**config.mk**
```make
export PLATFORM = asap7
export DESIGN_NAME = rx_cp_remove_s2p
export DESIGN_NICKNAME = d
export VERILOG_FILES = /design/src/rtl/rx_pkg.sv /design/src/rtl/rx_sample_buffer.sv /design/src/rtl/rx_cp_remove_s2p.sv
export SDC_FILE = /design/constraint.sdc
export NUM_CORES = 1
export LEC_CHECK = 0
export ABC_AREA = 1
export ABC_CLOCK_PERIOD_IN_PS = 2850
export BUFFER_PORTS_ARGS = -buffer_cell BUFx2_ASAP7_75t_R
export CAP_MARGIN = 15
export CELL_PAD_IN_SITES_DETAIL_PLACEMENT = 1
export CELL_PAD_IN_SITES_GLOBAL_PLACEMENT = 2
export CORE_UTILIZATION = 40
export CORNER = TC
export DETAILED_ROUTE_END_ITERATION = 10
export GPL_TIMING_DRIVEN = 0
export HOLD_SLACK_MARGIN = 5.0
export PLACE_DENSITY_LB_ADDON = 0.3
export SLEW_MARGIN = 30
export SYNTH_ARGS = -nofsm -noshare
export SYNTH_HDL_FRONTEND = slang
export SYNTH_HIERARCHICAL = 1
export SYNTH_MINIMUM_KEEP_SIZE = 0
export SYNTH_SLANG_ARGS = --single-unit
```
**constraint.sdc**
```tcl
# times in ps, capacitances in fF
create_clock -name clk -period 2850 [get_ports clk]
set_input_delay 0 -clock clk [delete_from_list [all_inputs] [get_ports clk]]
set_output_delay 0 -clock clk [all_outputs]
set_load 1 [all_outputs]
```
**src/rtl/rx_pkg.sv**
```systemverilog
// rx_pkg: shared constants for the receive CP-removal / serial-to-parallel path.
// Holds the FFT size, sample width, flat frame width and the FSM state encoding
// used by rx_cp_remove_s2p and rx_sample_buffer.
package rx_pkg;

  localparam int N_FFT    = 16;
  localparam int SAMPLE_W = 16;
  localparam int IDX_W    = 4;
  localparam int FRAME_W  = SAMPLE_W * N_FFT;

  // FSM encoding, kept as plain constants for legacy tool compatibility.
  localparam logic [1:0] ST_IDLE    = 2'd0;
  localparam logic [1:0] ST_SKIP_CP = 2'd1;
  localparam logic [1:0] ST_COLLECT = 2'd2;
  localparam logic [1:0] ST_HOLD    = 2'd3;

endpackage

```
**src/rtl/rx_sample_buffer.sv**
```systemverilog
// rx_sample_buffer: 16-slot real/imag sample store, one slot written per enable.
// Latency: a write is visible on buf_real/buf_imag right after the capturing edge.
// Backpressure: none; the owner gates wr_en so the frame is frozen while held.
// Ports: clk, rst (async, active-high), wr_en, wr_idx (slot 0..15), wr_real,
//        wr_imag, buf_real/buf_imag (slot k at bits [16k+15:16k]).
module rx_sample_buffer
  import rx_pkg::*;
(
  input  logic                clk,
  input  logic                rst,
  input  logic                wr_en,
  input  logic [IDX_W-1:0]    wr_idx,
  input  logic [SAMPLE_W-1:0] wr_real,
  input  logic [SAMPLE_W-1:0] wr_imag,
  output logic [FRAME_W-1:0]  buf_real,
  output logic [FRAME_W-1:0]  buf_imag
);

  // Storage is kept directly in packed form so the output needs no flattening.
  always_ff @(posedge clk or posedge rst) begin
    if (rst) begin
      buf_real <= '0;
      buf_imag <= '0;
    end else if (wr_en) begin
      buf_real[32'(wr_idx) * SAMPLE_W +: SAMPLE_W] <= wr_real;
      buf_imag[32'(wr_idx) * SAMPLE_W +: SAMPLE_W] <= wr_imag;
    end
  end

endmodule

```
**src/rtl/rx_cp_remove_s2p.sv**
```systemverilog
// rx_cp_remove_s2p: strips CP_LEN cyclic-prefix samples per OFDM symbol and
// gathers the next 16 samples into a parallel frame for the FFT core.
// Latency: out_valid rises right after the edge that captures sample 15.
// Backpressure: frame held until out_ready; samples arriving meanwhile are
// dropped with an overrun pulse.
// Ports: clk, rst (async, active-high), sym_start, sample_valid, in_real,
//        in_imag, out_ready, out_valid, out_real, out_imag, overrun, sym_err,
//        and overrun_cnt (8-bit) only when RX_OVERRUN_CNT_EN is defined.
// Optional feature macro: RX_OVERRUN_CNT_EN (saturating overrun counter).
module rx_cp_remove_s2p
  import rx_pkg::*;
#(
  parameter int CP_LEN = 1  // legal range 1..15
) (
  input  logic                clk,
  input  logic                rst,
  input  logic                sym_start,
  input  logic                sample_valid,
  input  logic [SAMPLE_W-1:0] in_real,
  input  logic [SAMPLE_W-1:0] in_imag,
  input  logic                out_ready,
  output logic                out_valid,
  output logic [FRAME_W-1:0]  out_real,
  output logic [FRAME_W-1:0]  out_imag,
  output logic                overrun,
  output logic                sym_err
`ifdef RX_OVERRUN_CNT_EN
  ,
  output logic [7:0]          overrun_cnt
`endif
);

  // A symbol start consumes CP sample 0; with a one-sample CP that is the
  // whole prefix, so the FSM goes straight to collection.
  localparam logic [1:0]       START_STATE = (CP_LEN == 1) ? ST_COLLECT : ST_SKIP_CP;
  localparam logic [IDX_W-1:0] START_CNT   = (CP_LEN == 1) ? '0 : IDX_W'(1);
  localparam logic [IDX_W-1:0] CP_LAST     = IDX_W'(CP_LEN - 1);
  localparam logic [IDX_W-1:0] SLOT_LAST   = IDX_W'(N_FFT - 1);

  logic [1:0]       state;
  logic [IDX_W-1:0] cnt;
  logic             start;
  logic             wr_en;
  logic             handshake;

  assign start     = sample_valid & sym_start;
  assign out_valid = (state == ST_HOLD);
  assign handshake = out_valid & out_ready;

  // A sym_start sample is never stored: it is CP sample 0 of the next symbol.
  assign wr_en = (state == ST_COLLECT) & sample_valid & ~sym_start;

  rx_sample_buffer u_buf (
    .clk      (clk),
    .rst      (rst),
    .wr_en    (wr_en),
    .wr_idx   (cnt),
    .wr_real  (in_real),
    .wr_imag  (in_imag),
    .buf_real (out_real),
    .buf_imag (out_imag)
  );

  always_ff @(posedge clk or posedge rst) begin
    if (rst) begin
      state   <= ST_IDLE;
      cnt     <= '0;
      overrun <= 1'b0;
      sym_err <= 1'b0;
    end else begin
      overrun <= 1'b0;
      sym_err <= 1'b0;
      case (state)
        ST_IDLE: begin
          if (start) begin
            state <= START_STATE;
            cnt   <= START_CNT;
          end
        end

        ST_SKIP_CP: begin
          if (start) begin
            sym_err <= 1'b1;
            state   <= START_STATE;
            cnt     <= START_CNT;
          end else if (sample_valid) begin
            if (cnt == CP_LAST) begin
              state <= ST_COLLECT;
              cnt   <= '0;
            end else begin
              cnt <= cnt + 1'b1;
            end
          end
        end

        ST_COLLECT: begin
          if (start) begin
            // Slots already written keep stale data until overwritten.
            sym_err <= 1'b1;
            state   <= START_STATE;
            cnt     <= START_CNT;
          end else if (sample_valid) begin
            if (cnt == SLOT_LAST) begin
              state <= ST_HOLD;
              cnt   <= '0;
            end else begin
              cnt <= cnt + 1'b1;
            end
          end
        end

        ST_HOLD: begin
          if (out_ready) begin
            // Handshake; a coinciding sym_start begins the next symbol now.
            // A plain sample on this cycle is discarded silently.
            if (start) begin
              state <= START_STATE;
              cnt   <= START_CNT;
            end else begin
              state <= ST_IDLE;
              cnt   <= '0;
            end
          end else if (sample_valid) begin
            overrun <= 1'b1;
          end
        end

        default: begin
          state <= ST_IDLE;
          cnt   <= '0;
        end
      endcase
    end
  end

`ifdef RX_OVERRUN_CNT_EN
  // Counts dropped samples per held frame; saturates, cleared by handshake.
  always_ff @(posedge clk or posedge rst) begin
    if (rst) begin
      overrun_cnt <= '0;
    end else if (handshake) begin
      overrun_cnt <= '0;
    end else if (out_valid && sample_valid && (overrun_cnt != 8'hFF)) begin
      overrun_cnt <= overrun_cnt + 8'd1;
    end
  end
`else
  logic unused_handshake;
  assign unused_handshake = handshake;
`endif

endmodule

```
**asap7_excerpts/config.mk**
```make
# Excerpt of asap7/config.mk
# A value set with ?= is a default, which the design's own settings replace.
export DONT_USE_CELLS          = *x1p*_ASAP7* *xp*_ASAP7*
export DONT_USE_CELLS          += SDF* ICG*
export IO_PLACER_H             ?= M4
export IO_PLACER_V             ?= M5
export PLACE_DENSITY ?= 0.60
export MIN_ROUTING_LAYER       ?= M2
export MIN_CLK_ROUTING_LAYER   ?= M4
export MAX_ROUTING_LAYER       ?= M7
```
**asap7_excerpts/tech.lef**
```lef
# Excerpt of asap7/lef/asap7_tech_1x_201209.lef
LAYER M1
  TYPE ROUTING ;
  DIRECTION VERTICAL ;
  PITCH 0.036 ;
  WIDTH 0.018 ;
END M1
LAYER M2
  TYPE ROUTING ;
  DIRECTION HORIZONTAL ;
  WIDTH 0.018 ;
  PITCH 0.045 0.036 ;
END M2
LAYER M3
  TYPE ROUTING ;
  DIRECTION VERTICAL ;
  PITCH 0.036 ;
  WIDTH 0.018 ;
END M3
LAYER M4
  TYPE ROUTING ;
  DIRECTION HORIZONTAL ;
  PITCH 0.048 ;
  WIDTH 0.024 ;
END M4
LAYER M5
  TYPE ROUTING ;
  DIRECTION VERTICAL ;
  PITCH 0.048 ;
  WIDTH 0.024 ;
END M5
LAYER M6
  TYPE ROUTING ;
  DIRECTION HORIZONTAL ;
  PITCH 0.064 ;
  WIDTH 0.032 ;
END M6
LAYER M7
  TYPE ROUTING ;
  DIRECTION VERTICAL ;
  PITCH 0.064 ;
  WIDTH 0.032 ;
  TYPE ROUTING ;
  DIRECTION VERTICAL ;
END M7
# Excerpt of asap7/lef/asap7sc7p5t_28_R_1x_220121a.lef
SITE asap7sc7p5t
  CLASS CORE ;
  SIZE 0.054 BY 0.270 ;
END asap7sc7p5t
```
**asap7_excerpts/setRC.tcl**
```tcl
# Excerpt of asap7/setRC.tcl
# Resistance in kohm and capacitance in fF, per um of wire. Final timing uses extracted values instead.
set_layer_rc -layer M2 -resistance 4.62311E-02 -capacitance 1.84542E-01
set_layer_rc -layer M3 -resistance 3.63251E-02 -capacitance 1.53955E-01
set_layer_rc -layer M4 -resistance 2.03083E-02 -capacitance 1.89434E-01
set_layer_rc -layer M5 -resistance 1.93005E-02 -capacitance 1.71593E-01
set_layer_rc -layer M6 -resistance 1.18619E-02 -capacitance 1.76146E-01
set_layer_rc -layer M7 -resistance 1.25311E-02 -capacitance 1.47030E-01
set_wire_rc -signal -resistance 3.23151E-02 -capacitance 1.73323E-01
set_wire_rc -clock -resistance 5.13971E-02 -capacitance 1.44549E-01
```
**asap7_excerpts/cells.lib**
```liberty
/* Excerpt of the cell library that the flow read, with its values unchanged. Cells: for some kinds
   of gate, the type with the most total area after synthesis (run 1). It also covers part of the
   worst setup path after synthesis (run 1). Delay tables are given for some arcs of that path. The
   other tables are samples, cut to their first index points. Units and nominal conditions, the same
   in each file, are given once. Everything else is left out. */
/* asap7/lib/NLDM/asap7sc7p5t_INVBUF_RVT_TT_nldm_220122.lib.gz */
library (asap7sc7p5t_INVBUF_RVT_TT_nldm_211120) {
  delay_model : table_lookup;
  capacitive_load_unit (1,ff);
  leakage_power_unit : "1pW";
  time_unit : "1ps";
  voltage_unit : "1V";
  nom_temperature : 25;
  nom_voltage : 0.7;
  operating_conditions (PVT_0P7V_25C) {
    process : 1;
    temperature : 25;
    voltage : 0.7;
  }
  lu_table_template (delay_template_7x7_x1) {
    variable_1 : input_net_transition;
    variable_2 : total_output_net_capacitance;
  }
  cell (BUFx3_ASAP7_75t_R) {
    area : 0.08748;
    pin (Y) {
      direction : output;
      function : "A";
      timing () {
        related_pin : "A";
        timing_sense : positive_unate;
        timing_type : combinational;
        cell_rise (delay_template_7x7_x1) {
          index_1 ("5, 10, 20, 40, 80, 160, 320");
          index_2 ("1.44, 2.88, 5.76, 11.52, 23.04, 46.08, 92.16");
          values ( \
            "15.3359, 17.743, 21.9643, 29.8402, 45.2127, 75.7325, 136.685", \
            "17.108, 19.5031, 23.7218, 31.6066, 46.9681, 77.5072, 138.462", \
            "20.3993, 22.7706, 26.961, 34.7612, 50.1283, 80.6707, 141.619", \
            "25.6271, 28.069, 32.3295, 40.228, 55.5787, 85.9752, 146.954", \
            "32.6833, 35.2581, 39.5581, 47.4627, 62.842, 93.3083, 154.336", \
            "41.9449, 44.8229, 49.3642, 57.2867, 72.6131, 103.187, 164.469", \
            "53.6869, 56.99, 62.0785, 70.2437, 85.4655, 115.86, 176.886" \
          );
        }
      }
    }
    pin (A) {
      direction : input;
      capacitance : 0.62959;
    }
  }
}
/* asap7/lib/NLDM/asap7sc7p5t_SEQ_RVT_TT_nldm_220123.lib */
library (asap7sc7p5t_SEQ_RVT_TT_nldm_220123) {
  lu_table_template (delay_template_7x7) {
    variable_1 : input_net_transition;
    variable_2 : total_output_net_capacitance;
  }
  power_lut_template (passive_power_template_7x1) {
    variable_1 : input_transition_time;
  }
  cell (DFFASRHQNx1_ASAP7_75t_R) {
    area : 0.37908;
    leakage_power () {
      value : 288.555;
    }
    pin (QN) {
      direction : output;
      function : "IQN";
      timing () {
        related_pin : "CLK";
        timing_sense : non_unate;
        timing_type : rising_edge;
        cell_fall (delay_template_7x7) {
          index_1 ("5, 10, 20, 40, 80, 160, 320");
          index_2 ("0.72, 1.44, 2.88, 5.76, 11.52, 23.04, 46.08");
          values ( \
            "52.3163, 58.133, 67.2161, 80.6453, 102.26, 141.037, 216.121", \
            "54.0278, 59.8579, 68.9454, 82.3745, 103.994, 142.767, 217.848", \
            "57.3852, 63.2169, 72.3062, 85.7377, 107.359, 146.133, 221.215", \
            "63.0432, 68.8819, 77.9739, 91.4094, 113.046, 151.79, 226.828", \
            "71.2421, 77.1001, 86.1947, 99.6339, 121.274, 160.028, 235.072", \
            "82.509, 88.3227, 97.4044, 110.844, 132.466, 171.227, 246.26", \
            "97.6352, 103.419, 112.47, 125.896, 147.549, 186.348, 261.403" \
          );
        }
      }
    }
    pin (CLK) {
      direction : input;
      capacitance : 0.462899;
      internal_power () {
        when : "(!D * !RESETN * !SETN * !QN)";
        rise_power (passive_power_template_7x1) {
          index_1 ("5, 10");
          values ( \
            "0.267014, 0.264108" \
          );
        }
      }
    }
    pin (D) {
      direction : input;
      capacitance : 0.561679;
    }
    pin (RESETN) {
      direction : input;
      capacitance : 0.73979;
    }
    pin (SETN) {
      direction : input;
      capacitance : 1.07945;
    }
    ff (IQN,IQNN) {
      clear : "!SETN";
      clocked_on : "CLK";
      next_state : "!D";
      preset : "!RESETN";
    }
  }
}
/* asap7/lib/NLDM/asap7sc7p5t_SIMPLE_RVT_TT_nldm_211120.lib.gz */
library (asap7sc7p5t_SIMPLE_RVT_TT_nldm_211120) {
  lu_table_template (delay_template_7x7_x1) {
    variable_1 : input_net_transition;
    variable_2 : total_output_net_capacitance;
  }
  cell (NAND2x1_ASAP7_75t_R) {
    area : 0.08748;
    leakage_power () {
      value : 91.2355;
    }
    pin (Y) {
      direction : output;
      function : "(!A) + (!B)";
    }
    pin (A) {
      direction : input;
      capacitance : 0.990183;
    }
    pin (B) {
      direction : input;
      capacitance : 0.990331;
    }
  }
  cell (NAND2x2_ASAP7_75t_R) {
    area : 0.1458;
    pin (Y) {
      direction : output;
      function : "(!A) + (!B)";
      timing () {
        related_pin : "A";
        timing_sense : negative_unate;
        timing_type : combinational;
        cell_fall (delay_template_7x7_x1) {
          index_1 ("5, 10, 20, 40, 80, 160, 320");
          index_2 ("1.44, 2.88, 5.76, 11.52, 23.04, 46.08, 92.16");
          values ( \
            "7.44226, 9.55739, 13.724, 22.0059, 38.5354, 71.5759, 137.668", \
            "8.75903, 10.8969, 15.0795, 23.3684, 39.9211, 72.9752, 139.046", \
            "10.524, 13.0343, 17.5274, 25.8367, 42.3793, 75.4706, 141.546", \
            "13.0704, 16.1821, 21.4643, 30.6183, 47.2899, 80.4041, 146.417", \
            "16.0607, 20.2998, 27.0578, 38.0637, 56.6664, 90.0525, 155.718", \
            "18.7953, 24.8894, 34.2498, 48.8534, 71.4222, 108.513, 175.372", \
            "19.6311, 28.3298, 41.7867, 62.012, 92.0841, 137.895, 212.646" \
          );
        }
      }
    }
    pin (A) {
      direction : input;
      capacitance : 1.92205;
    }
    pin (B) {
      direction : input;
      capacitance : 2.03952;
    }
  }
  cell (NOR2x1_ASAP7_75t_R) {
    area : 0.08748;
    leakage_power () {
      value : 82.0628;
    }
    pin (Y) {
      direction : output;
      function : "(!A * !B)";
    }
    pin (A) {
      direction : input;
      capacitance : 1.00136;
    }
    pin (B) {
      direction : input;
      capacitance : 1.01718;
    }
  }
}
```
# --- Word level (Yosys, flattened, before mapping) ---
# Index checks and enable logic that the tools add are counted.
op_classes:
  n_eq_ne: 10
  mux: 26
  shift: 3
  bitwise_logic: 4
  reduce_logical: 5
  add_sub_neg: 2
ops:
  columns: ["op", "count"]
  rows:
  - ["bitwise mux 256 bit", 2]
  - ["variable part select 16 x 34 -> 256 bit", 2]
  - ["variable shift 16 x 34 -> 256 bit, first input constant", 1]
  - ["negation 8 -> 34 bit", 1]
  - ["2-to-1 mux 4 bit", 8]
  - ["2-to-1 mux 2 bit", 9]
  - ["case mux 4 bit (4 select lines)", 1]
  - ["!= test 3 bit, second input constant", 3]
  - ["case mux 2 bit (4 select lines)", 1]
  - ["AND reduction 6 bit", 1]
  - ["2-to-1 mux 1 bit", 5]
  - ["adder 4 x 1 -> 4 bit, second input constant", 1]
  - ["equality test 2 bit, second input constant", 2]
  - ["equality test 4 bit, second input constant", 1]
  - ["logical NOT 4 bit", 1]
  - ["!= test 2 bit, second input constant", 2]
  - ["AND reduction 4 bit", 1]
  - ["AND 1 bit", 3]
  - ["!= test 3 x 2 -> 1 bit, second input constant", 1]
  - ["equality test 2 x 1 -> 1 bit, second input constant", 1]
  - ["logical NOT 2 bit", 1]
  - ["OR reduction 2 bit", 1]
  - ["NOT 1 bit", 1]
totals:
  output_inout_bits: 515
  in_bits: 37
  wordCells: 56
  register_bits: 520

# --- Logic depth before layout (Yosys ltp) ---
# Gate-level depths: netlist (run 1).
depth:
  ltp_word: 5
  depth_mapped: 12
  ltp_nobuf: 9

# --- Hierarchy ---
# Netlist (run 1), hierarchy kept.
modules_own_cells:
  columns: ["mod", "cells_each", "area_each_um2", "seq_area_each_um2", "instances"]
  rows:
  - ["rx_sample_buffer", 2608, 363.625, 194.089, 1]
  - ["rx_cp_remove_s2p", 79, 9.492, 3.033, 1]

# --- Least setup slack after synthesis (run 1) ---
# No wires, ideal clock.
synth_timing:
  path_kind: "flip-flop to flip-flop"
  startpoint: "register state[1]"
  endpoint: "register u_buf.buf_real[177]"
  arrival_time_ps: 345.8
  period_less_slack_ps: 364.7
  path_buffers: 3
  setup_ps: 18.9
  slack_ps: 2485.3
  t_required_ps: 2831.1
  path_stages_with_launch: 11
  cell_sequence: "DFFASRHQNx1 NOR2x1 AND3x1 BUFx5 NAND2x1 INVx2 BUFx3 NAND2x2 BUFx2 NAND2x1 OA21x2"
synth_via:
  elab_chain_cells: 3
synth_lines:
  columns: ["item", "line", "source"]
  rows:
  - ["start: declaration", "rx_cp_remove_s2p.sv:40", "logic [1:0] state;"]
  - ["start signal: assignment", "rx_cp_remove_s2p.sv:66", "state <= ST_IDLE;"]
  - ["start signal: assignment", "rx_cp_remove_s2p.sv:76", "state <= START_STATE;"]
  - ["start signal: assignment", "rx_cp_remove_s2p.sv:84", "state <= START_STATE;"]
  - ["equality test 2 bit", "rx_cp_remove_s2p.sv:51", "assign wr_en = (state == ST_COLLECT) & sample_valid & ~sym_start;"]
  - ["AND 1 bit (2 in series)", "rx_cp_remove_s2p.sv:51", null]
  - ["named net wr_en", "rx_cp_remove_s2p.sv:43", "logic wr_en;"]
  - ["end signal: indexed assignment", "rx_sample_buffer.sv:25", "buf_real[32'(wr_idx) * SAMPLE_W +: SAMPLE_W] <= wr_real;"]
  - ["end: declaration", "rx_sample_buffer.sv:15", "output logic [FRAME_W-1:0] buf_real,"]
# The timed path passes the listed nets, and every way through them passes these cells.
# A chain may end at the register's enable or synchronous reset.

# --- Final worst setup path (run 1) ---
layout_timing:
  startpoint: "register cnt[1]"
  endpoint: "register u_buf.buf_imag[169]"
layout_via:
  elab_chain_cells: 3
  elab_cells_between_ends: 4
  cone_classes: "add/sub: 1; shift: 2; mux: 1"
layout_lines:
  columns: ["item", "line", "source"]
  rows:
  - ["start: declaration", "rx_cp_remove_s2p.sv:41", "logic [IDX_W-1:0] cnt;"]
  - ["start signal: assignment", "rx_cp_remove_s2p.sv:91", "cnt <= cnt + 1'b1;"]
  - ["start signal: assignment", "rx_cp_remove_s2p.sv:107", "cnt <= cnt + 1'b1;"]
  - ["negation 8 -> 34 bit *", "rx_sample_buffer.sv:26", "buf_imag[32'(wr_idx) * SAMPLE_W +: SAMPLE_W] <= wr_imag;"]
  - ["variable part select 16 x 34 -> 256 bit / variable shift 16 x 34 -> 256 bit (equally long branches)", "rx_sample_buffer.sv:26", null]
  - ["bitwise mux 256 bit *", "rx_sample_buffer.sv:26", null]
  - ["end signal: indexed assignment", "rx_sample_buffer.sv:26", null]
  - ["end: declaration", "rx_sample_buffer.sv:16", "output logic [FRAME_W-1:0] buf_imag"]
# Mark *: on every way between the ends. The rest lies on a longest branch, timed or not.

# --- The excerpt's cells in the synthesized netlist (run 1) ---
synth_cell_usage:
  columns: ["cell_type", "count", "total_area_um2"]
  rows:
  - ["DFFASRHQNx1", 520, 197.122]
  - ["NAND2x1", 330, 28.868]
  - ["NOR2x1", 312, 27.294]
  - ["BUFx3", 27, 2.362]
  - ["NAND2x2", 9, 1.312]
  - ["other types (24)", 1489, 116.159]
  - ["total", 2687, 373.117]

# --- Slew, load and delay along the worst setup path after synthesis (run 1) ---
# No wires, ideal clock.
synth_launch:
  path_kind: "flip-flop to flip-flop"
  launch_clk_at_ps: 0.0
synth_arcs:
  columns: ["cell_type", "arc", "edge_in_out", "input_transition_ps", "output_load_fF", "arc_delay_ps", "t_out_ps"]
  rows:
  - ["DFFASRHQNx1", "CLK->QN", "rise->fall", 0.0, 6.12, 80.3, 80.3]
  - ["NOR2x1", "A->Y", "fall->rise", 58.7, 2.54, 28.9, 109.2]
  - ["AND3x1", "A->Y", "rise->rise", 33.3, 0.63, 28.8, 138.0]
  - ["BUFx5", "A->Y", "rise->rise", 12.6, 10.74, 30.5, 168.5]
  - ["NAND2x1", "B->Y", "rise->fall", 25.0, 4.68, 24.5, 193.0]
  - ["INVx2", "A->Y", "fall->rise", 34.2, 4.13, 21.7, 214.7]
  - ["BUFx3", "A->Y", "rise->rise", 25.9, 6.84, 30.0, 244.7]
  - ["NAND2x2", "A->Y", "rise->fall", 24.3, 7.43, 20.8, 265.5]
  - ["BUFx2", "A->Y", "fall->fall", 33.9, 9.06, 42.2, 307.8]
  - ["NAND2x1", "B->Y", "fall->rise", 34.7, 0.57, 15.7, 323.5]
  - ["OA21x2", "B->Y", "rise->rise", 16.9, 0.56, 22.3, 345.7]
synth_capture:
  arrival_time_ps: 345.7
  t_required_ps: 2831.1
  slack_ps: 2485.3

==> metrics.md, run 1 <==
| Metric | Value |
|---|---|
| WL/cell | `3.02 um` |
| Top cells by area, synth | `DFFASRHQNx1 (53%), NAND2x1 (7.7%), NOR2x1 (7.3%)` |
| Drt drc | `0` |
| XOR/XNOR Fraction of Synth Area | `0.0430%` |
| WS Path Type | `flop to flop` |
| Worst Path Buf+Inv | `4` |
| Synthesized area | `373 sq um` |
| Initial core utilization | `40.4%` |
| CP Max Fanout | `10` |
| Final Cycle Share | `approximately 16%` |
| Cell family with most CP delay | `simple AND/OR/NAND/NOR gates` |
| Placer Congestion | `0.592` |
| Setup violators final | `0` |
| PortBufs | `523` |
| I/O pins | `552` |
| Sink Count | `520` |
| Synth area leader | `DFFASRHQNx1` |
| Critical path's slowest cell | `DFFASRHQNx1` |
| Hold Worst Slack | `11.3 ps` |
| H-tree depth | `1` |
| Status | `finished clean` |
| Die Ht | `32.5 um` |
| Compound-Gate Fraction of Synth Area | `14.2%` |
| CTS tree | `built` |
| Routed vias/inst | `slightly below 7` |
| Gr ovfl total | `0` |
| DRT iter0 DRCs | `631` |
| Worst skew pair latency | `106 ps` |
| Synth Register Bits | `520` |
| GRT Overall Usage | `around 14%` |
| Cell variety after synth | `29` |
| Post-synthesis sequential area ratio | `52.8%` |
| Worst-Margin Slew | `155 ps` |
| Mean Syn Cell Area | `0.139 sq um` |
| Top_reg_cell synth | `DFFASRHQNx1` |
| Die area | `0.00106 sq mm` |
| Largest family of logic cells by synthesized area | `simple AND/OR/NAND/NOR gates` |
| Clock root buffer | `BUFx8` |
| Core ar. | `923 sq um` |
| Endpoint type of the worst setup path | `flop` |
| Slew Limit Headroom | `51.4%` |
| Die X | `32.5 um` |
| Clock slew seen by the registers of the worst setup and hold paths | `18 ps` |
| Hold Fails Final Rpt | `0` |
| Max cap viols | `0` |
| Post-synth top area share | `52.8%` |
| Layout Cells excl Fill | `4272` |
| Tot Pwr | `0.000561 W` |
| Clock Skews | `13.6 ps` |
| CP Data Arrival Time | `~550 ps` |
| Global-route wire length before repair | `18100 um` |
| Synth Instances | `2687` |
| RSZ-0062 raised after global routing | `no` |
| Final ANT Viol Nets | `0` |
| Fmax | `between 2000 and 2500 MHz` |
| Antenna cells | `0` |
| Share of layout cells above drive strength 1 | `between 20% and 30%` |
| Total CTS buffers | `30` |
| Vias | `29.7k` |
| Largest net degree at the start of global routing | `43` |
| VDD IR max | `0.650 mV` |
| Crit path time final | `469 ps` |
| CP cell instances | `INVx1, INVx2, NOR2x1, NAND2x2, NOR2x2, BUFx3, NOR2x1, AO21x1, BUFx2` |
| Yosys Warn Count | `33` |
| Cell repeated most along the worst path | `NOR2x1` |
| Clk buf depth | `3` |
| Worst Hold Class | `input port to flop` |
| Setup TNS | `0 ps` |
| Number of global-route vias before repair | `26.7k` |
| P&R area growth vs syn | `27.1%` |
| Fin. max-slew vios | `0` |
| Core Util, Final | `approximately half` |
| Slowest stage delay, CP | `~70 ps` |
| Crit start category | `flop` |
| Simple-gate share of the synthesized area | `22.1%` |
| Placed Instances | `4024` |
| Row cnt | `112` |
| First drt pass iteration count | `4` |
| Nets@finish | `4006` |
| Post-DP HPWL | `9450 um` |
| Post-synthesis adder-cell area fraction | `0%` |
| Post-synthesis async set-or-reset flop share | `100%` |
| P per Cell Area | `1180 mW/mm^2` |
| WP data required | `2932 ps` |
| LEAKAGE | `around 400 nW` |
| Routed WL | `approximately 13000 um` |
## area by class of cell
| cell class | count | area, sq um |
|---|---|---|
| Tie cell | 520 | 22.7 |
| Tap cell | 281 | 8.19 |
| Inverter | 573 | 25.3 |
| Fill cell | 6680 | 449 |
| Timing Repair Buffer | 732 | 57.7 |
| Multi-Input combinational cell | 1397 | 135 |
| Clock buffer | 43 | 11.3 |
| Clock inverter | 11 | 1.08 |
| Buffer | 195 | 15.2 |
| Sequential cell | 520 | 197 |
## metal layers
metal / vias to the layer above / global-route usage (%) / routed length [um]
M3: 2127 / 29.6 / 6350
M2: 16925 / 32.4 / 4550
M5: 5 / 2.79 / 432
M1: 10252 / - / -
M7: - / 0.0835 / 9
M4: 415 / 4.59 / 1560
M6: 5 / 0 / 0
## cell usage in the layout (no fill, tap or decap), types with 5 or more instances in the layout
cell type / count
NOR2x2: 8
NAND2x1: 330
INVx3: 11
NAND3x1: 39
OAI22x1: 6
AOI21x1: 20
AND4x1: 34
BUFx2: 884
AND3x1: 22
BUFx16f: 38
BUFx24: 5
DFFASRHQNx1: 520
TIEHIx1: 520
OA21x2: 46
OAI21x1: 179
INVx1: 563
INVx2: 6
AND5x1: 65
BUFx3: 27
AND2x2: 13
NOR2x1: 312
AO21x1: 274
BUFx8: 7
OR3x1: 35
NAND2x2: 9
## power breakdown
| part | switching [W] | internal [W] |
|---|---|---|
| Combinational | 0.000113 | 0.0000641 |
| Clock | 0.0000798 | 0.0000845 |
| Sequential | 0.0000152 | 0.000204 |
## sequential cells by signal, indices dropped and copies added (netlist names)
name            count
sym_err             1
cnt                 4
state               2
u_buf/buf_imag    256
overrun             1
u_buf/buf_real    256
## per-stage QoR
stage | setup WS, ps | area, sq um
2_1_floorplan | 1420 | 396
3_3_place_gp | 925 | 442
3_5_place_dp | 2415 | 448
4_1_cts | 2395 | 474
5_1_grt | 2369 | 474
6_report | 2381 | 474
## cells in the mapped netlist, types with 34 or more instances
master,number
DFFASRHQNx1,520
INVx1,564
OAI21x1,179
NAND3x1,39
AND5x1,65
BUFx2,163
OR3x1,35
NOR2x1,312
OA21x2,46
NAND2x1,330
AO21x1,274
AND4x1,34
## worst paths after layout
| path | start | endpoint | slack [ps] | cells past startpoint |
|---|---|---|---|---|
| worst max-delay path | cnt[1]$_DFFE_PP0P_ | u_buf/buf_imag[169]$_DFFE_PP0P_ | 2381 | 9 |
| worst min-delay path | in_imag[7] | u_buf/buf_imag[167]$_DFFE_PP0P_ | 11 | 6 |
| worst max register to register | cnt[1]$_DFFE_PP0P_ | u_buf/buf_imag[169]$_DFFE_PP0P_ | 2381 | 9 |
| worst min register to register | u_buf/buf_imag[23]$_DFFE_PP0P_ | u_buf/buf_imag[23]$_DFFE_PP0P_ | 56 | 1 |
| max in group asynchronous | rst | u_buf/buf_imag[38]$_DFFE_PP0P_ | 2588 | 12 |
| min in group asynchronous | rst | cnt[3]$_DFFE_PP0P_ | 23 | 8 |
## tightest hold or removal path, stage by stage
cell and delay, ps:
BUFx2 15, BUFx2 17, BUFx2 17, BUFx2 17, BUFx2 35, AO21x1 31
## cell families (layout without fill, tap and decap cells)
family          count (synthesis)  count (layout)
compound gates                526             526
simple gates                  870             870
xor+xnor                        1               1
buf+inv                       768            1554
other cells                     2             520
flops                         520             520
## timing repair
action / CTS / global route
endpoints found under the hold margin: 495 / 0
hold buffers: 194 / 0
setup buffers: 0 / 0
gates resized for setup: 0 / 0
Note: power is estimated with default switching activity, not from simulation.
==> run 2: changes to the inputs <==
--- a/config.mk
+++ b/config.mk
@@ -6,12 +6,12 @@
 export NUM_CORES = 1
 export LEC_CHECK = 0
 export ABC_AREA = 1
-export ABC_CLOCK_PERIOD_IN_PS = 2850
+export ABC_CLOCK_PERIOD_IN_PS = 410
 export BUFFER_PORTS_ARGS = -buffer_cell BUFx2_ASAP7_75t_R
 export CAP_MARGIN = 15
 export CELL_PAD_IN_SITES_DETAIL_PLACEMENT = 1
 export CELL_PAD_IN_SITES_GLOBAL_PLACEMENT = 2
-export CORE_UTILIZATION = 40
+export CORE_UTILIZATION = 34
 export CORNER = TC
 export DETAILED_ROUTE_END_ITERATION = 10
 export GPL_TIMING_DRIVEN = 0
==> constraint.sdc (replaced) <==
# times in ps, capacitances in fF
create_clock -name clk -period 410 [get_ports clk]
set_input_delay 0 -clock clk [delete_from_list [all_inputs] [get_ports clk]]
set_output_delay 0 -clock clk [all_outputs]
set_load 1 [all_outputs]
==> run 2 against run 1 <==
Global-route usage decreased by 1.6 points. Power increased to 7.1 times the previous value. Critical path depth increased by 1. Sequential share of layout area about the same. Via count shrank 0.48%. Critical path type unchanged. Largest power group unchanged.
==> metrics.md, run 2 (synthesized netlist as in run 1, its figures left out) <==
| Metric | Value |
|---|---|
| Status | `finished clean` |
| Worst R2R End | `u_buf/buf_real[68]$_DFFE_PP0P_` |
| Setup violators final | `0 (unchanged)` |
| Core ar. | `0.00109 sq mm (+18%)` |
| CP Data Arrival Time | `485 ps (-66 ps)` |
| Number of global-route vias before repair | `26.2k (-1.8%)` |
| Clock Skews | `11.6 ps (-2.03 ps)` |
| M2 Track Usage GR | `28.5% (-3.9 points)` |
| CTS tree | `built` |
| Routed WL | `13400 um (+3.6%)` |
| Vias | `29.6k (-0.48%)` |
| Worst Hold Class | `input port to flop` |
| Max cap viols | `0 (unchanged)` |
| Fmax | `2520 MHz (+18%)` |
| M3 Usage GRT | `26.2% (-3.4 points)` |
| PortBufs | `523 (unchanged)` |
| P per Cell Area | `8350 mW/mm^2 (+610%)` |
| Core Util, Final | `43.5% (-7.9 points)` |
| Worst-Margin Slew | `237 ps (+81.8 ps)` |
| Drt drc | `0 (unchanged)` |
| Final worst slack | `12.4 ps (-2369 ps)` |
| Antenna cells | `0 (unchanged)` |
| Die Ht | `35.1 um (+7.9%)` |
| DRT iter0 DRCs | `550 (-13%)` |
| VDD IR max | `4.37 mV (+570%)` |
| WL/cell | `3.12 um (+3.2%)` |
| Placed Instances | `4040 (+0.40%)` |
| CP Max Fanout | `10 (unchanged)` |
| Row cnt | `122 (+8.9%)` |
| Total CTS buffers | `31 (+3.3%)` |
| Slowest stage delay, CP | `73 ps (+4 ps)` |
| Reg2reg path depth | `10 (+1)` |
| Crit start category | `flop` |
| WP data required | `497 ps (-2435 ps)` |
| Most common cell after layout, fill and taps aside | `BUFx2` |
| I/O pins | `552 (unchanged)` |
| Clock root buffer | `BUFx8` |
| Grt peak-use layer | `M2` |
| Sink Count | `520 (unchanged)` |
| Global Route M4 Usage | `4.67% (+0.081 points)` |
| GRT Overall Usage | `12.6% (-1.6 points)` |
| Hold_sp | `in_imag[14]` |
| Worst skew pair latency | `106 ps (about the same)` |
| Die area | `0.00123 sq mm (+17%)` |
| Setup TNS | `0 ps (unchanged)` |
| Global-route wire length before repair | `18400 um (+1.7%)` |
| Largest regs | `u_buf/buf_imag x256, u_buf/buf_real x256, cnt x4` |
| Die X | `35.1 um (+7.9%)` |
| Clk buf depth | `3 (unchanged)` |
| Placement Setup Slack | `-31.3 ps (-2446 ps)` |
| Crit path time final | `398 ps (-71.0 ps)` |
| Hold endpoint | `u_buf/buf_imag[142]$_DFFE_PP0P_` |
| Share of layout cells above drive strength 1 | `26.7% (-0.065 points)` |
| Initial core utilization | `34.3% (-6.2 points)` |
| Largest net degree at the start of global routing | `100 (+130%)` |
| LEAKAGE | `390 nW (-0.43%)` |
| Final ANT Viol Nets | `0 (unchanged)` |
| Final Cycle Share | `97.0% (+81 points)` |
| R2r setup slk | `12 ps (-2369 ps)` |
| Nets@finish | `3996 (-0.25%)` |
| Hold path depth | `6 (unchanged)` |
| Hold Fails Final Rpt | `0 (unchanged)` |
| RSZ-0062 raised after global routing | `yes` |
| Most frequent cells in the layout | `BUFx2 (860), INVx1 (561), DFFASRHQNx1 (520), TIEHIx1 (520), NAND2x1 (329)` |
| Fin. max-slew vios | `0 (unchanged)` |
| Endpoint type of the worst setup path | `flop` |
| CP cell instances | `INVx2, BUFx2, BUFx3, AND2x2, AND3x1, BUFx2, BUFx2, NAND2x1, BUFx2, OAI21x1` |
| Post-DP HPWL | `9720 um (+2.9%)` |
| WS Path Type | `flop to flop` |
| Routed vias/inst | `6.90 (-0.85%)` |
| Gr ovfl total | `0 (unchanged)` |
| Reg2reg start | `cnt[2]$_DFFE_PP0P_` |
| H-tree depth | `1 (unchanged)` |
| Critical path's slowest cell | `DFFASRHQNx1` |
| First drt pass iteration count | `4 (unchanged)` |
| Placer Congestion | `0.582 (-1.8%)` |
| Layout Cells excl Fill | `4288 (+0.37%)` |
| Clock slew seen by the registers of the worst setup and hold paths | `17 ps (about the same)` |
| P&R area growth vs syn | `26.9%` |
| Cell repeated most along the worst path | `BUFx2` |
| Slew Limit Headroom | `25.9% (-26 points)` |
-- run 2: changes by cell type in the layout (fill, tap and decap cells not counted), moves of 5 or more --
cell / before / now
BUFx2: 884 / 860
BUFx16f: 38 / 28
BUFx3: 27 / 42
INVx3: 11 / 6
-- run 2: how the worst max path moves through the flow --
stage	from	endpoint	depth (start not counted)
floorplan	state[1]$_DFFE_PP0P_	u_buf/buf_real[177]$_DFFE_PP0P_	10
global placement	rst	u_buf/buf_imag[31]$_DFFE_PP0P_	2
detailed placement	state[1]$_DFFE_PP0P_	u_buf/buf_real[182]$_DFFE_PP0P_	9
CTS	cnt[0]$_DFFE_PP0P_	u_buf/buf_imag[30]$_DFFE_PP0P_	9
global route	state[0]$_DFFE_PP0P_	u_buf/buf_imag[182]$_DFFE_PP0P_	11
finish	cnt[2]$_DFFE_PP0P_	u_buf/buf_real[68]$_DFFE_PP0P_	10
-- run 2: layout make-up --
class / instances / area [sq um]
multi-input combinational: 1398 / 136
clock buffer: 47 / 12.1
tie: 520 / 22.7
inverter: 573 / 25.4
tap: 306 / 8.92
clock inverter: 9 / 1.02
buffer: 195 / 15.4
timing repair buffer: 720 / 55.0
fill: 7216 / 615
sequential: 520 / 197
-- run 2: power breakdown --
group | total [W] | switching (W) | internal (W)
logic | 0.00124 | 0.000794 | 0.000446
registers | 0.00152 | 0.000101 | 0.00142
clock network | 0.00119 | 0.000567 | 0.000626
total | 0.00396 | 0.00146 | 0.00249
-- run 2: per-stage QoR --
step | total power (W) | hold WS, ps | instance area [sq um]
6_report | 0.00396 | 14.1 | 474
5_1_grt | 0.00408 | 7.18 | 474
4_1_cts | 0.00397 | 5.57 | 473
3_5_place_dp | 0.00275 | 20.0 | 446
3_3_place_gp | 0.00274 | 25.4 | 443
2_1_floorplan | 0.00234 | -4.42 | 396
-- run 2: metal layers --
metal	wire, um	vias up
M5	490	6
M7	0	-
M1	-	10234
M3	6500	1861
M2	4980	17094
M4	1400	391
M6	0	0
-- run 2: critical path: cells and delay by family, from the launching register on --
family                 cells  cell delay [ps]
flip-flops                 1               73
buffers and inverters      6              210
AND/OR/NAND/NOR            3               75
AO/OA/AOI/OAI              1                8
-- run 2: what timing repair did --
item / CTS / global route
hold buffers: 177 / 0
gates cloned: 1 / 0
resized for setup: 4 / 12
pin swaps: 3 / 4
endpoints found under the hold margin: 624 / 0
endpoints found under the setup margin: 258 / 187
setup buffers: 8 / 6
==> run 3: changes to the inputs <==
--- a/config.mk
+++ b/config.mk
@@ -16,7 +16,7 @@
 export DETAILED_ROUTE_END_ITERATION = 10
 export GPL_TIMING_DRIVEN = 0
 export HOLD_SLACK_MARGIN = 5.0
-export PLACE_DENSITY_LB_ADDON = 0.3
+export PLACE_DENSITY_LB_ADDON = 0.1
 export SLEW_MARGIN = 30
 export SYNTH_ARGS = -nofsm -noshare
 export SYNTH_HDL_FRONTEND = slang
==> run 3 against run 2 <==
Final area hardly changed. Clock skew rose by 1.0 ps. Worst hold slack better by 0.40 ps. Setup slack worse by 5.7 ps. Clock-buffer cell count decreased by 5. Core utilization barely moved. Global-route usage up 0.28 points. Largest power group unchanged.
==> metrics.md, run 3 (synthesized netlist as in run 1, its figures left out) <==
| Metric | Value |
|---|---|
| Critical path's slowest cell | `DFFASRHQNx1` |
| Worst Hold Class | `input port to flop` |
| CP cell instances | `BUFx6f, INVx2, NOR2x1, AND3x1, BUFx5, INVx1, OR4x1, BUFx2, BUFx4f, NAND2x1, OA21x2` |
| Nets@finish | `3996 (unchanged)` |
| Endpoint type of the worst setup path | `flop` |
| Reg2reg start | `state[0]$_DFFE_PP0P_` |
| Clock Skews | `12.6 ps (+1.01 ps)` |
| H-tree depth | `1 (unchanged)` |
| Gr ovfl total | `0 (unchanged)` |
| Seq pwr share | `38.7% (+0.2 points)` |
| Largest regs | `u_buf/buf_imag x256, u_buf/buf_real x256, cnt x4` |
| Fill cells | `7241 (+0.35%)` |
| Routed vias/inst | `7.03 (+1.9%)` |
| Die area | `0.00123 sq mm (unchanged)` |
| Register area | `197 sq um (unchanged)` |
| Worst skew pair latency | `107 ps (about the same)` |
| Core ar. | `0.00109 sq mm (unchanged)` |
| Share of layout cells above drive strength 1 | `26.7% (about the same)` |
| Fin. max-slew vios | `0 (unchanged)` |
| First drt pass iteration count | `5 (+1)` |
| P per Cell Area | `8300 mW/mm^2 (-0.71%)` |
| DRT iter0 DRCs | `604 (+9.8%)` |
| Routed WL | `13700 um (+2.7%)` |
| Worst-Margin Slew | `198 ps (-39.6 ps)` |
| Hold path depth | `6 (unchanged)` |
| Worst R2R End | `u_buf/buf_real[122]$_DFFE_PP0P_` |
| Final ANT Viol Nets | `0 (unchanged)` |
| Clock slew seen by the registers of the worst setup and hold paths | `17 ps (about the same)` |
| Drt drc | `0 (unchanged)` |
| LEAKAGE | `391 nW (+0.18%)` |
| Psw | `0.00147 W (+0.72%)` |
| Hold Worst Slack | `14.5 ps (+0.400 ps)` |
| Hold_sp | `in_real[0]` |
| Initial core utilization | `34.3% (unchanged)` |
| Tot Pwr | `0.00393 W (-0.71%)` |
| WL/cell | `3.20 um (+2.7%)` |
| Layout Cells excl Fill | `4289 (+0.023%)` |
| Global-route wire length before repair | `18800 um (+2.6%)` |
| Slowest stage delay, CP | `60 ps (-14 ps)` |
| Clock root buffer | `BUFx8` |
| Logic pwr share | `31.8% (+0.4 points)` |
| Max cap viols | `0 (unchanged)` |
| Die X | `35.1 um (unchanged)` |
| CTS tree | `built` |
| Placer Congestion | `0.579 (-0.52%)` |
| Area of the multi-input gates | `136 sq um (about the same)` |
| VDD IR max | `3.16 mV (-28%)` |
| Final Cycle Share | `98.4% (+1.4 points)` |
| Crit path time final | `403 ps (+5.69 ps)` |
| Largest net degree at the start of global routing | `109 (+9.0%)` |
| Hold Fails Final Rpt | `0 (unchanged)` |
| Crit path from | `state[0]$_DFFE_PP0P_` |
| DR WL M4 | `1370 um (-1.9%)` |
| Highest Signal Layer | `M5` |
| Setup TNS | `0 ps (unchanged)` |
| Post-DP HPWL | `10100 um (+3.7%)` |
| Hold endpoint | `u_buf/buf_real[128]$_DFFE_PP0P_` |
| R2r setup slk | `7 ps (-6 ps)` |
| GRT Overall Usage | `12.9% (+0.28 points)` |
| Placed Instances | `4040 (unchanged)` |
| Most common cell after layout, fill and taps aside | `BUFx2` |
| Number of global-route vias before repair | `27.4k (+4.5%)` |
| RSZ-0062 raised after global routing | `yes` |
| Slew Limit Headroom | `38.3% (+12 points)` |
| Net Sw Frac | `37.5% (+0.53 points)` |
| WS Path Type | `flop to flop` |
| PortBufs | `523 (unchanged)` |
| Fmax | `2480 MHz (-1.4%)` |
| Reg2reg path depth | `11 (+1)` |
| Clk buf depth | `3 (unchanged)` |
| M3 Wirelength | `6670 um (+2.5%)` |
| Row cnt | `122 (unchanged)` |
| Crit start category | `flop` |
| Sink Count | `520 (unchanged)` |
| WP data required | `491 ps (-7 ps)` |
| Most frequent cells in the layout | `BUFx2 (854), INVx1 (562), DFFASRHQNx1 (520), TIEHIx1 (520), NAND2x1 (328)` |
| Clock power frac | `29.4% (-0.8 points)` |
| CP Max Fanout | `10 (unchanged)` |
| Status | `finished clean` |
| P&R area growth vs syn | `26.9% (about the same)` |
| Antenna cells | `0 (unchanged)` |
| CP Data Arrival Time | `484 ps (about the same)` |
| I/O pins | `552 (unchanged)` |
| Die Ht | `35.1 um (unchanged)` |
| Vias | `30.2k (+1.9%)` |
| Setup violators final | `0 (unchanged)` |
| M2 Routed Length | `5290 um (+6.3%)` |
| Total CTS buffers | `31 (unchanged)` |
| P_int | `0.00245 W (-1.5%)` |
==> run 3: cell count changes in the layout (fill, tap and decap cells not counted), moves of 2 or more <==
cell | previous run | this run
INVx2 | 8 | 6
BUFx6f | 5 | 7
INVx5 | 1 | 3
BUFx8 | 8 | 5
BUFx2 | 860 | 854
BUFx10 | 7 | 5
BUFx4f | 3 | 6
INVx3 | 6 | 12
INVx4 | 4 | 2
INVx6 | 0 | 2
==> run 3: power by group through the flow <==
| stage | Clock, W | Combinational (W) | Sequential (W) |
|---|---|---|---|
| after floorplan | 0 | 0.000795 | 0.00155 |
| after global placement | 0 | 0.00117 | 0.00157 |
| after detailed placement | 0 | 0.00119 | 0.00156 |
| after CTS | 0.00117 | 0.00125 | 0.00152 |
| after global routing | 0.00121 | 0.00132 | 0.00153 |
| final | 0.00116 | 0.00125 | 0.00152 |
==> run 3: repair_timing <==
action / CTS / global route
pin swaps: 3 / 3
gates cloned: 0 / 0
setup endpoints to repair: 311 / 162
setup buffers: 9 / 7
hold buffers: 172 / 3
endpoints found under the hold margin: 521 / 5
==> run 3: how the worst max path moves through the flow <==
stage,endpoint,slack (ps)
detailed placement,u_buf/buf_real[177]$_DFFE_PP0P_,-28
global route,u_buf/buf_real[122]$_DFFE_PP0P_,-3
CTS,u_buf/buf_imag[178]$_DFFE_PP0P_,-2
finish,u_buf/buf_real[122]$_DFFE_PP0P_,7
global placement,u_buf/buf_real[25]$_DFFE_PP0P_,-156
floorplan,u_buf/buf_real[177]$_DFFE_PP0P_,45
==> run 3: layout make-up <==
type	count	area share, %
flip-flops and latches	520	41.6
multi-input cells	1397	28.7
repair buffers	721	11.8
inverters	573	5.37
tie cells	520	4.80
plain buffers	195	3.29
clock buffers	42	2.34
well taps	306	1.88
clock inverters	15	0.274
==> run 3: per-stage QoR <==
step	util (%)	area, sq um	setup WS [ps]
after detailed placement	40.9	446	-28.2
after global placement	40.7	443	-156
final	43.5	474	6.75
after global routing	43.5	474	-2.55
after CTS	43.3	472	-1.61
after floorplan	-	396	45.3
==> run 3: routing by layer <==
layer / up-vias / global-route usage [%]
M1: 10234 / -
M2: 17547 / 30.6
M3: 2004 / 26.7
M4: 373 / 3.68
M5: 0 / 2.24
M6: 0 / 0
M7: - / 0
==> run 3: critical path, delay by kind of cell (launching register included) <==
kind                   cells  cell delay [ps]
AO/OA/AOI/OAI              1               24
AND/OR/NAND/NOR            4              111
buffers and inverters      6              169
flip-flops                 1               60
